<file path="src/rtl/cpu_pkg.sv">
// Shared decode definitions for the Hack-style CPU core: C-instruction field
// positions, jump encodings and the decoded control bundle.
package cpu_pkg;

  localparam int C_A_BIT    = 12;
  localparam int C_CTRL_LSB = 6;
  localparam int C_D_LSB    = 3;
  localparam int C_J_LSB    = 0;

  localparam logic [2:0] JGT = 3'b001;
  localparam logic [2:0] JEQ = 3'b010;
  localparam logic [2:0] JGE = 3'b011;
  localparam logic [2:0] JLT = 3'b100;
  localparam logic [2:0] JNE = 3'b101;
  localparam logic [2:0] JLE = 3'b110;
  localparam logic [2:0] JMP = 3'b111;

  typedef struct packed {
    logic       is_c;
    logic       a;
    logic       zx, nx, zy, ny, f, no;
    logic       d_a, d_d, d_m;
    logic [2:0] jmp;
  } ctrl_t;

  // Decodes the low 13 bits shared by every DATA_W; upper bits are don't-care.
  function automatic ctrl_t decode_c(input logic msb, input logic [12:0] fld);
    ctrl_t c;
    c.is_c                         = msb;
    c.a                            = fld[C_A_BIT];
    {c.zx, c.nx, c.zy, c.ny, c.f, c.no} = fld[C_CTRL_LSB +: 6];
    {c.d_a, c.d_d, c.d_m}          = fld[C_D_LSB +: 3];
    c.jmp                          = fld[C_J_LSB +: 3];
    return c;
  endfunction

endpackage

</file>
<file path="src/rtl/hack_alu.sv">
// Hack ALU: zero/negate each operand, add or AND, optionally negate the result.
module hack_alu #(
  parameter int DATA_W = 16
) (
  input  logic [DATA_W-1:0] x,
  input  logic [DATA_W-1:0] y,
  input  logic              zx,
  input  logic              nx,
  input  logic              zy,
  input  logic              ny,
  input  logic              f,
  input  logic              no,
  output logic [DATA_W-1:0] out,
  output logic              z,
  output logic              n
);

  logic [DATA_W-1:0] xa, ya, r;

  always_comb begin
    xa = zx ? '0 : x;
    xa = nx ? ~xa : xa;
    ya = zy ? '0 : y;
    ya = ny ? ~ya : ya;
    r  = f ? (xa + ya) : (xa & ya);
    r  = no ? ~r : r;
  end

  assign out = r;
  assign z   = (r == '0);
  assign n   = r[DATA_W-1];

endmodule

</file>
<file path="src/rtl/hack_cpu_stall.sv">
// Parametrised Hack CPU core with memory-ready stall, instruction-valid
// qualifier, self-jump halt detection and a retired-instruction counter.
module hack_cpu_stall
  import cpu_pkg::*;
#(
  parameter int DATA_W = 16,
  parameter int ADDR_W = 15,
  parameter int CNT_W  = 32
) (
  input  logic              clk,
  input  logic              rst_n,
  input  logic              reset,
  input  logic [DATA_W-1:0] inM,
  input  logic [DATA_W-1:0] instruction,
  input  logic              instr_valid,
  input  logic              mem_ready,
  output logic [DATA_W-1:0] outM,
  output logic              writeM,
  output logic [ADDR_W-1:0] addressM,
  output logic [ADDR_W-1:0] pc,
  output logic              z,
  output logic              n,
  output logic              halted,
  output logic [CNT_W-1:0]  retired
);

  logic [DATA_W-1:0] a_q, a_d, d_q, d_d;
  logic [ADDR_W-1:0] pc_q, pc_d;
  logic              halted_q, halted_d;
  logic [CNT_W-1:0]  retired_q, retired_d;

  ctrl_t             dec;
  logic [DATA_W-1:0] alu_out;
  logic              alu_z, alu_n;
  logic              cond, jump, stall, retire, self_jmp;

  assign dec = decode_c(instruction[DATA_W-1], instruction[12:0]);

  hack_alu #(.DATA_W(DATA_W)) u_alu (
    .x  (d_q),
    .y  (dec.a ? inM : a_q),
    .zx (dec.zx),
    .nx (dec.nx),
    .zy (dec.zy),
    .ny (dec.ny),
    .f  (dec.f),
    .no (dec.no),
    .out(alu_out),
    .z  (alu_z),
    .n  (alu_n)
  );

  always_comb begin
    cond = 1'b0;
    unique case (dec.jmp)
      JGT:     cond = ~alu_n & ~alu_z;
      JEQ:     cond = alu_z;
      JGE:     cond = ~alu_n;
      JLT:     cond = alu_n;
      JNE:     cond = ~alu_z;
      JLE:     cond = alu_n | alu_z;
      JMP:     cond = 1'b1;
      default: cond = 1'b0;
    endcase
  end

  // Any C-instruction touching M (read via a, or write via d3) waits for memory.
  assign jump     = dec.is_c & cond;
  assign stall    = instr_valid & dec.is_c & (dec.a | dec.d_m) & ~mem_ready;
  assign retire   = instr_valid & ~stall & ~halted_q;
  assign self_jmp = jump & (a_q[ADDR_W-1:0] == pc_q);

  always_comb begin
    a_d       = a_q;
    d_d       = d_q;
    pc_d      = pc_q;
    halted_d  = halted_q;
    retired_d = retired_q;
    if (retire) begin
      if (!dec.is_c) begin
        a_d = {1'b0, instruction[DATA_W-2:0]};
      end else begin
        if (dec.d_a) a_d = alu_out;
        if (dec.d_d) d_d = alu_out;
      end
      if (jump) begin
        pc_d = a_q[ADDR_W-1:0];
        if (self_jmp) halted_d = 1'b1;
      end else begin
        pc_d = pc_q + {{(ADDR_W-1){1'b0}}, 1'b1};
      end
      retired_d = retired_q + {{(CNT_W-1){1'b0}}, 1'b1};
    end
    // Program reset wins over jump/halt but still lets A/D load.
    if (reset) begin
      pc_d      = '0;
      halted_d  = 1'b0;
      retired_d = retired_q;
    end
  end

  always_ff @(posedge clk or negedge rst_n) begin
    if (!rst_n) begin
      a_q       <= '0;
      d_q       <= '0;
      pc_q      <= '0;
      halted_q  <= 1'b0;
      retired_q <= '0;
    end else begin
      a_q       <= a_d;
      d_q       <= d_d;
      pc_q      <= pc_d;
      halted_q  <= halted_d;
      retired_q <= retired_d;
    end
  end

  assign outM     = alu_out;
  assign z        = alu_z;
  assign n        = alu_n;
  assign writeM   = instr_valid & dec.is_c & dec.d_m & ~halted_q;
  assign addressM = a_q[ADDR_W-1:0];
  assign pc       = pc_q;
  assign halted   = halted_q;
  assign retired  = retired_q;

endmodule

</file>
<file path="config.mk">
export PLATFORM = ihp-sg13g2
export DESIGN_NAME = hack_cpu_stall
export DESIGN_NICKNAME = d
export VERILOG_FILES = /design/src/rtl/cpu_pkg.sv /design/src/rtl/hack_alu.sv /design/src/rtl/hack_cpu_stall.sv
export SDC_FILE = /design/constraint.sdc
export NUM_CORES = 1
export LEC_CHECK = 0
export ABC_AREA = 1
export ABC_CLOCK_PERIOD_IN_PS = 2700
export BUFFER_PORTS_ARGS = -buffer_cell sg13g2_buf_2
export CAP_MARGIN = 20
export CORE_MARGIN = 22
export CORE_UTILIZATION = 45
export DETAILED_ROUTE_END_ITERATION = 8
export GPL_ROUTABILITY_DRIVEN = 1
export PLACE_DENSITY = 0.7
export SYNTH_ARGS = -nofsm -noshare
export SYNTH_HDL_FRONTEND = slang
export SYNTH_HIERARCHICAL = 1
export SYNTH_SLANG_ARGS = --single-unit
export TNS_END_PERCENT = 5
</file>
<file path="constraint.sdc">
create_clock -name clk -period 2.7 [get_ports clk]
set_input_delay 0.27 -clock clk [delete_from_list [all_inputs] [get_ports clk]]
set_output_delay 0.27 -clock clk [all_outputs]
set_load 0.01 [all_outputs]
</file>
==> impl_results.md, run 1 <==
- Clock Tree Buf Depth: 2
- Chip width: 194 um
- Slowest Stage Delay on Critical Path: ~0.19 ns
- Placer Congestion: 0.551
- Reg2reg path depth: 29
- Die height: 194 um
- Crit start category: flip-flop
- CTS buffer count: 17
- CTS clk-pin slew, worst paths: ~0.030 ns
- Number of global-route vias before repair: around 5.5k
- Pint: between 0.003 and 0.004 W
- Power per cell area: ~360 nW/um^2
- Pin count of the biggest net entering global routing: 17
- Synth top cells by count: nand2_1, inv_1, o21ai_1
- Overall power: about 0.0047 W
- GRT Overall Usage: under 10%
- CP dominant cell by count: o21ai_1
- Top FF cell, synth: dfrbpq_1
- Hold Startpoint: reset
- Metal2 usage: 19.8%
- Period utilization: 111%
- Synth area leader: dfrbpq_1
- Leak pwr: roughly 640 nW
- Share of synthesized cell area in and, or, nand and nor gates: a little under a quarter
- Area of the die: 37,500 um^2
- Routed WL: 24,100 um
- Cells after synthesis: 755
- Post-DP HPWL: about 19,000 um
- Syn Area/Cell: 13.4 um^2
- Status: finished with violations
- Synth cell types: 30
- Residual DRC: 0
- Antenna violations before repair: 0
- CP endpoint kind: flip-flop
- DR iter-0 viols: 338
- CP max stage cell: dfrbpq_2
- Worst Hold Path EP: halted$_DFFE_PN0P_
- Post-route ant nets: 0
- Clock Skew: around 0.010 ns
- Mapped Area: 10,100 um^2
- Worst Setup Path Type: flip-flop to flip-flop
- Tightest Hold Check Type: primary input to flip-flop
- Fill count: ~1.2k
- Critical path peak fanout: 5
- Mux cell area share after synthesis: around 1.3%
- Share of layout cells above drive strength 1: between 20% and 30%
- Final hold slack: between 0.1 and 0.15 ns
- CTS tree: built
- GRT busiest layer: Metal2
- CTS root buffer: buf_8
- Fin util: between 50% and 60%
- Clk network pwr share: 26.8%
- Fin worst setup slack: -0.294 ns
- Sequential share of power: between 40% and 50%
- Drt first pass iters: 4
- PortBufs: between 100 and 150
- Fin cells: a little over 1k
- Nets: ~1.1k
- Io pins: roughly 120
- Initial Utilization: between 40% and 50%
- Vias per cell: 5.50
- MaxCap Viol Count: 0
- Vias: between 5k and 6k
- WP data required: between 2 and 3 ns
- Area grow syn2layout: 29.9%
- Mapped Nets: between 700 and 800
- Tmin final: roughly 3.0 ns
- Setup-failing EPs final: 21
- Worst Hold Path Cells: 2
- Failing checks: max-fanout violations, negative setup slack
- P_sw: around 0.0013 W
- Final antenna diode count: 0
- Sw Share: 27.2%
- Global Route Metal4 Usage: less than 1%
- H-tree Lvls: 4
- Clock latency at the later pin of the worst-skew pair: roughly 0.30 ns
- Core ar.: between 20,000 and 25,000 um^2
- Synth Register Bits: 80
- First-pass GRT wire length: 35,400 um
- Core Rows: 39
- Drt wl/cell: about 24 um
- Actual slew at the worst max-slew pin: about 0.33 ns
- Area fraction in compound gates after synthesis: 13.6%
- Share of the synthesized area in the top cell type: 38.9%
- Hold_buf cts: 0
- Fmax: approximately 0.33 GHz
- XOR/XNOR Fraction of Synth Area: a little over an eighth
- Tap cells: 0
- Sequential cell area fraction in the yosys report: between 30% and 40%
- Synth area leaders: dfrbpq_1, xnor2_1, nand2_1, o21ai_1, inv_1
- Worst-case vdd ir drop: between 9 and 10 mV
- Max-fanout violation count: 1
- Critical R2R Launch: a_q[2]$_DFFE_PN0P_
- Data arrival, critical path: 3.16 ns
- Num Clock Sinks: 80
- Dpl cells: around 960
- Slew margin rel.: between 80% and 90%
- Logic pwr share: a little under a third
- Slew Viols, Final: 0
- Reg2Reg Setup Slack: -0.29 ns
- Overflow after GRT: 0
- Worst R2R End: pc[10]$_DFFE_PN0P_
- Main combinational cell family by area after synthesis: simple AND/OR/NAND/NOR gates
- Global routing Metal3 resource utilization: between 10% and 20%
- Most common cell in the netlist: nand2_1
- Yosys Warn Count: 4
- Endpoints failing hold: 0
- Unrepaired setup endpoints after global routing: yes
## through the flow
stage	area, um^2	TNS, ns	setup slack (ns)
after floorplan	10300	-1.66	-0.112
after global placement	11800	-4.91	-0.337
after detailed placement	11800	-5.85	-0.386
after CTS	12800	-2.44	-0.157
after global routing	13100	-10.23	-0.542
final	13100	-5.25	-0.294
## final cells by class
type	count	area [um^2]	share of cell area, %
clock buffer	17	749	5.72
sequential	80	3920	30.0
multi-input combinational	533	5350	40.8
inverter	98	586	4.47
timing repair buffer	293	2490	19.0
## logic make-up after synthesis
kind of cell           Yosys count
AND/OR/NAND/NOR                284
AO/OA/AOI/OAI                  149
buffers and inverters          142
XOR/XNOR                        93
flip-flops                      80
multiplexers                     7
## critical path, delay by kind of cell, from the launching register on
family	cells	cell delay (ns)
compound gates	8	0.70
xor+xnor	3	0.42
buf+inv	5	0.35
flops	1	0.19
simple gates	13	1.21
## sequential cells by signal (all words and copies together) (netlist names)
signal	flops
retired	32
a_q	16
d_q	16
pc	15
halted	1
## power by group through the flow
stage	Sequential [W]	Combinational, W	Clock, W
after floorplan	0.00199	0.000796	0
after global placement	0.00200	0.00131	0
after detailed placement	0.00201	0.00132	0
after CTS	0.00199	0.00138	0.00128
after global routing	0.00202	0.00160	0.00132
final	0.00199	0.00145	0.00126
## what timing repair did
item | in CTS | in global routing
hold endpoints to repair | 0 | 0
endpoints found under the setup margin | 19 | 22
pin swaps | 16 | 25
gates resized for setup | 17 | 15
setup buffers | 13 | 36
## routing by layer
layer / vias up / routed length (um)
Metal2: 2462 / 12100
Metal5: - / 18
Metal4: 4 / 946
Metal1: 2991 / -
Metal3: 161 / 11100
## how the worst max path moves through the flow
stage                                   from  cells past startpoint                  to  slack [ns]
final                     a_q[2]$_DFFE_PN0P_                     29  pc[10]$_DFFE_PN0P_       -0.29
after global placement       instruction[12]                     30   pc[0]$_DFFE_PN0P_       -0.34
after CTS                 a_q[1]$_DFFE_PN0P_                     31  pc[10]$_DFFE_PN0P_       -0.16
after floorplan              instruction[12]                     32  pc[13]$_DFFE_PN0P_       -0.11
after global routing      a_q[0]$_DFFE_PN0P_                     31  pc[14]$_DFFE_PN0P_       -0.54
after detailed placement     instruction[12]                     31  pc[10]$_DFFE_PN0P_       -0.39
## placed cells by master, fill, tap and decap left out
cell	synthesis	routed
buf_1	33	155
buf_2	6	130
nand2_1	123	116
o21ai_1	91	91
inv_1	94	89
xnor2_1	80	80
dfrbpq_1	80	77
nor2_1	51	50
a21oi_1	49	37
nand3_1	29	29
nand2_2	21	28
buf_16	0	16
xor2_1	13	13
a21oi_2	1	13
nor2b_1	12	11
buf_8	0	9
nor3_2	5	8
nand4_1	8	8
nand2b_1	8	8
nor2_2	7	8
mux2_1	7	7
a22oi_1	7	7
nor3_1	9	6
inv_4	2	4
and2_1	4	4
inv_2	0	3
nor2b_2	2	3
dfrbpq_2	0	3
inv_8	2	2
or2_1	2	2
nand3b_1	2	2
or3_1	1	1
a21o_1	1	1
No activity file was read; power rests on OpenSTA's default activity.
==> inputs of run 2 (changes only) <==
- ABC_CLOCK_PERIOD_IN_PS: 2700 -> 3200
- CTS_CLUSTER_DIAMETER: unset -> 200
- HOLD_SLACK_MARGIN: unset -> 0.12
- PLACE_DENSITY: 0.7 -> 0.67
- clock period: 2.7 -> 3.2 ns (I/O delays scaled with it)
==> run 2 against run 1 <==
Net effect: the flow finishes with violations (max-fanout violations); register-to-register slack gained 0.47 ns; die area unchanged; combinational power shrank 28%; clock-buffer cell count unchanged; worst hold slack gained 0.026 ns; largest cell class unchanged; largest power group unchanged.
==> impl_results.md, run 2 (synthesis gave the netlist of run 1 again) <==
- Tightest Hold Check Type: primary input to flip-flop
- DR iter-0 viols: 248 (-27%)
- CTS root buffer: buf_8
- Residual DRC: 0 (unchanged)
- Clock Tree Buf Depth: 2 (unchanged)
- Drt wl/cell: 24.7 um (+4.7%)
- Unrepaired setup endpoints after global routing: yes
- Worst-case vdd ir drop: 7.93 mV (-20%)
- Max-fanout violation count: 1 (unchanged)
- Global routing Metal3 resource utilization: 13.7% (-0.53 points)
- Slew Viols, Final: 0 (unchanged)
- Most common cell after layout, fill and taps aside: buf_2
- Number of global-route vias before repair: 5,322 (-2.5%)
- Fill count: 1,284 (+5.9%)
- WP data required: 3.37 ns (+0.50 ns)
- Hold_buf cts: 0 (unchanged)
- H-tree Lvls: 4 (unchanged)
- Placer Congestion: 0.557 (+0.96%)
- Tap cells: 0 (unchanged)
- Critical path peak fanout: 8 (+3)
- Vias per cell: 5.69 (+3.4%)
- Core ar.: 22,000 um^2 (unchanged)
- CTS clk-pin slew, worst paths: 0.03 ns (about the same)
- Setup-failing EPs final: 0 (-100%)
- Share of layout cells above drive strength 1: 21.6% (-0.60 points)
- Drt first pass iters: 4 (unchanged)
- Metal3 routed WL: 10,500 um (-5.0%)
- Endpoints failing hold: 0 (unchanged)
- Initial Utilization: 45.8% (unchanged)
- Crit start category: primary input
- MaxCap Viol Count: 0 (unchanged)
- Post-DP HPWL: 19,100 um (-1.5%)
- Failing checks: max-fanout violations
- Pin count of the biggest net entering global routing: 17 (unchanged)
- Area grow syn2layout: 21.4%
- CTS buffer count: 17 (unchanged)
- Actual slew at the worst max-slew pin: 0.273 ns (-0.0535 ns)
- Die height: 194 um (unchanged)
- Post-route ant nets: 0 (unchanged)
- CP dominant cell by count: o21ai_1
- Final Cell Area: 12,200 um^2 (-6.5%)
- Chip width: 194 um (unchanged)
- CTS tree: built
- Slew margin rel.: 89.1% (+2.1 points)
- Max reg flops: 32 (unchanged)
- Status: finished with violations
- Dpl cell area: 11,300 um^2 (-4.3%)
- Metal4 routed WL: 620 um (-34%)
- Routed WL: 23,000 um (-4.7%)
- CP max stage cell: nor2b_2
- GRT busiest layer: Metal2
- DRT Metal2 WL: 11,800 um (-1.9%)
- Vias: 5,288 (-5.9%)
- Metal2 usage: 20.2% (+0.40 points)
- Fin worst setup slack: 0.159 ns (+0.453 ns)
- First-pass GRT wire length: 34,900 um (-1.2%)
- Fmax: 0.329 GHz
- Fin cells: 929 (-9.0%)
- Period utilization: a little over nine tenths
- Tmin final: 3.04 ns
- Leak pwr: 676 nW (+5.5%)
- PortBufs: 118 (unchanged)
- Core Rows: 39 (unchanged)
- Area of the die: 37,500 um^2 (unchanged)
- CP endpoint kind: flip-flop
- Data arrival, critical path: 3.21 ns (+0.05 ns)
- Worst Setup Path Type: primary input to flip-flop
- Nets: 968 (-8.7%)
- GRT Overall Usage: 8.32% (-0.053 points)
- Dpl cells: 902 (-5.6%)
- Global Route Metal4 Usage: 0.0971% (+0.049 points)
- Num Clock Sinks: 80 (unchanged)
- Antenna violations before repair: 0 (unchanged)
- Final antenna diode count: 0 (unchanged)
- Worst slack at placement: -0.103 ns (+0.282 ns)
- Io pins: 119 (unchanged)
- Most frequent cells in the layout: buf_2, nand2_1, o21ai_1
- Clock Skew: 0.0101 ns (-0.00000340 ns)
- Slowest Stage Delay on Critical Path: 0.14 ns (-0.05 ns)
- Clock latency at the later pin of the worst-skew pair: 0.30 ns (about the same)
- Overflow after GRT: 0 (unchanged)
- Power per cell area: 311 nW/um^2 (-13%)
## run 2: final cells by class
class                   count  area (um^2)  share of cell area (%)
multi-input cells         533         5270                    43.1
repair buffers            201         1720                    14.0
inverters                  98          581                    4.74
flip-flops and latches     80         3920                    32.0
clock buffers              17          749                    6.12
## run 2: critical path, delay by kind of cell
family / cells / cell delay [ns]
AOI/OAI and AO/OA: 6 / 0.50
xor gates and xnor gates: 1 / 0.11
buffers and inverters: 8 / 0.73
and+or+nand+nor: 19 / 1.51
## run 2: stage by stage
step                      util, %  power, W  TNS (ns)  hold slack [ns]
final                        55.6   0.00381         0            0.159
after global routing         55.6   0.00400    -0.378            0.138
after CTS                    54.9   0.00381         0            0.135
after detailed placement     51.5   0.00273     -1.13            0.284
after global placement       51.5   0.00273    -0.384            0.280
after floorplan                 -   0.00233         0            0.268
## run 2: metal layers
layer | up-vias | share of wire (%)
Metal1 | 2797 | -
Metal2 | 2391 | 52
Metal3 | 100 | 46
Metal4 | 0 | 2.7
Metal5 | - | 0
## run 2: power breakdown
group	switching (W)	total, W	internal (W)
clock	0.000318	0.00107	0.000747
combinational	0.000606	0.00105	0.000445
sequential	0.0000967	0.00169	0.00159
## run 2: repair_timing
action	4_1_cts	5_1_grt
endpoints found under the setup margin	0	18
gates resized for setup	0	23
setup buffers	0	10
hold endpoints to repair	0	0
## run 2: worst paths after layout
kind                                startpoint                      end  slack (ns)  depth (start not counted)
max in group asynchronous                rst_n        pc[9]$_DFFE_PN0P_        2.23                          4
max                            instruction[12]        pc[5]$_DFFE_PN0P_        0.16                         34
min in group asynchronous                rst_n  retired[18]$_DFFE_PN0P_        0.23                          1
min                                      reset       halted$_DFFE_PN0P_        0.16                          2
min reg2reg                d_q[10]$_DFFE_PN0P_      d_q[10]$_DFFE_PN0P_        0.29                          2
max reg2reg                 a_q[0]$_DFFE_PN0P_        pc[5]$_DFFE_PN0P_        0.18                         32
==> inputs of run 3 (changes only) <==
- CTS_BUF_LIST: unset -> sg13g2_buf_2
==> run 3 against run 2 <==
Net effect: the flow still finishes with violations (max-fanout violations); clock-buffer cell count is the same; non-clock buffer count grew 2; critical endpoint unchanged; global-route usage fell by 0.085 points.
==> impl_results.md, run 3 (synthesis gave the netlist of run 1 again) <==
- Chip width: 194 um (unchanged)
- Fmax: 0.335 GHz (+1.9%)
- Leak pwr: 691 nW (+2.4%)
- Final hold slack: 0.194 ns (+0.0359 ns)
- Clock latency at the later pin of the worst-skew pair: 0.34 ns (+0.04 ns)
- Critical path peak fanout: 8 (unchanged)
- Data arrival, critical path: 3.19 ns (-0.02 ns)
- Logic pwr share: 34.7% (+7.1 points)
- CTS root buffer: buf_2
- Fin cells: 931 (+0.22%)
- GRT Overall Usage: 8.24% (-0.085 points)
- Actual slew at the worst max-slew pin: 0.275 ns (+0.00235 ns)
- Pin count of the biggest net entering global routing: 17 (unchanged)
- Pint: 0.00213 W (-23%)
- Post-route ant nets: 0 (unchanged)
- Reg2Reg Setup Slack: 0.22 ns (+0.04 ns)
- Metal3 routed WL: 10,500 um (+0.29%)
- P_sw: 0.000915 W (-10%)
- CP endpoint kind: flip-flop
- Endpoints failing hold: 0 (unchanged)
- Drt first pass iters: 4 (unchanged)
- Critical R2R Launch: a_q[1]$_DFFE_PN0P_
- Routed WL: 22,800 um (-0.60%)
- CTS clk-pin slew, worst paths: 0.07 ns (+0.04 ns)
- Area grow syn2layout: 16.0%
- Final Cell Area: 11,700 um^2 (-4.5%)
- Tmin final: 2.98 ns (-0.0566 ns)
- Setup TNS: 0 ns (unchanged)
- First-pass GRT wire length: 34,600 um (-0.82%)
- PortBufs: 118 (unchanged)
- Share of layout cells above drive strength 1: 21.6% (-0.046 points)
- Worst Setup Path Type: flip-flop to flip-flop
- Final antenna diode count: 0 (unchanged)
- Clock Skew: 0.0127 ns (+0.00259 ns)
- H-tree Lvls: 4 (unchanged)
- Metal4 routed WL: 625 um (+0.81%)
- DR iter-0 viols: 246 (-0.81%)
- Die height: 194 um (unchanged)
- Sequential share of power: 55.0% (+11 points)
- Clock Tree Buf Depth: 2 (unchanged)
- Worst slack at placement: -0.103 ns (unchanged)
- Status: finished with violations
- Area of the die: 37,500 um^2 (unchanged)
- Period utilization: 93.3% (-1.8 points)
- Vias per cell: 5.67 (-0.44%)
- Tightest Hold Check Type: primary input to asynchronous set/reset pin
- Placer Congestion: 0.557 (unchanged)
- Core Rows: 39 (unchanged)
- Worst R2R End: pc[5]$_DFFE_PN0P_
- Reg2reg path depth: 32 (unchanged)
- Num Clock Sinks: 80 (unchanged)
- CP max stage cell: dfrbpq_2
- Most common cell after layout, fill and taps aside: buf_2
- Post-DP HPWL: 19,100 um (unchanged)
- Setup-failing EPs final: 0 (unchanged)
- Antenna violations before repair: 0 (unchanged)
- Most frequent cells in the layout: buf_2, nand2_1, o21ai_1
- Residual DRC: 0 (unchanged)
- Tap cells: 0 (unchanged)
- Max reg flops: 32 (unchanged)
- Vias: 5,276 (-0.23%)
- CTS tree: built
- CTS buffer count: 17 (unchanged)
- Nets: 970 (+0.21%)
- Dpl cell area: 11,300 um^2 (unchanged)
- Slew margin rel.: 89.0% (-0.094 points)
- Io pins: 119 (unchanged)
- Number of global-route vias before repair: 5,323 (+0.019%)
- Drt wl/cell: 24.5 um (-0.81%)
- Core ar.: 22,000 um^2 (unchanged)
- Crit start category: flip-flop
- Sw Share: 30.0% (+3.2 points)
- Max-fanout violation count: 1 (unchanged)
- Fin worst setup slack: 0.216 ns (+0.0566 ns)
- Dpl cells: 902 (unchanged)
- Initial Utilization: 45.8% (unchanged)
- Slowest Stage Delay on Critical Path: 0.23 ns (+0.09 ns)
- Power per cell area: 261 nW/um^2 (-16%)
- Failing checks: max-fanout violations
- DRT Metal2 WL: 11,700 um (-1.5%)
- Overflow after GRT: 0 (unchanged)
- WP data required: 3.40 ns (+0.03 ns)
- Slew Viols, Final: 0 (unchanged)
- Clk network pwr share: 10.4% (-18 points)
- MaxCap Viol Count: 0 (unchanged)
- Unrepaired setup endpoints after global routing: yes
- Worst-case vdd ir drop: 7.95 mV (+0.27%)
run 3: final cells by class:
class / instances / area, um^2
fill: 1334 / 10300
timing repair buffer: 203 / 1760
sequential: 80 / 3920
clock buffer: 17 / 154
multi-input combinational: 533 / 5270
inverter: 98 / 581
run 3: critical path: cells and delay by family (launching register included):
kind	cells	cell delay, ns
simple gates	18	1.48
flops	1	0.23
xor+xnor	2	0.21
buf+inv	5	0.34
compound gates	7	0.57
run 3: per-stage QoR:
step / power, W / utilization (%)
6_report: 0.00305 / 53.2
2_1_floorplan: 0.00233 / -
3_5_place_dp: 0.00273 / 51.5
4_1_cts: 0.00304 / 52.3
5_1_grt: 0.00323 / 53.2
3_3_place_gp: 0.00273 / 51.5
run 3: worst max-delay path by stage:
stage / startpoint / end / slack [ns] / cells past startpoint
6_report: a_q[1]$_DFFE_PN0P_ / pc[5]$_DFFE_PN0P_ / 0.22 / 32
5_1_grt: a_q[1]$_DFFE_PN0P_ / z / -0.08 / 23
4_1_cts: a_q[2]$_DFFE_PN0P_ / pc[7]$_DFFE_PN0P_ / 0.04 / 30
3_5_place_dp: instruction[12] / pc[7]$_DFFE_PN0P_ / -0.10 / 31
3_3_place_gp: instruction[12] / pc[11]$_DFFE_PN0P_ / -0.05 / 31
2_1_floorplan: instruction[12] / pc[10]$_DFFE_PN0P_ / 0.24 / 31
run 3: timing repair:
action	CTS	global route
setup endpoints to repair	0	19
setup buffers	0	12
hold endpoints to repair	1	0
gates resized for setup	0	25
hold buffers	1	0
run 3: routing by layer:
layer	track usage (%)	vias to the layer above
Metal3	13.8	109
Metal4	0.0364	2
Metal2	19.8	2364
Metal1	-	2801
Metal5	0	-
run 3: power by group through the flow:
stage | Clock [W] | Combinational, W | Sequential (W)
floorplan | 0 | 0.000651 | 0.00168
global placement | 0 | 0.00103 | 0.00170
detailed placement | 0 | 0.00103 | 0.00170
CTS | 0.000324 | 0.00104 | 0.00168
global route | 0.000361 | 0.00118 | 0.00169
finish | 0.000317 | 0.00106 | 0.00168
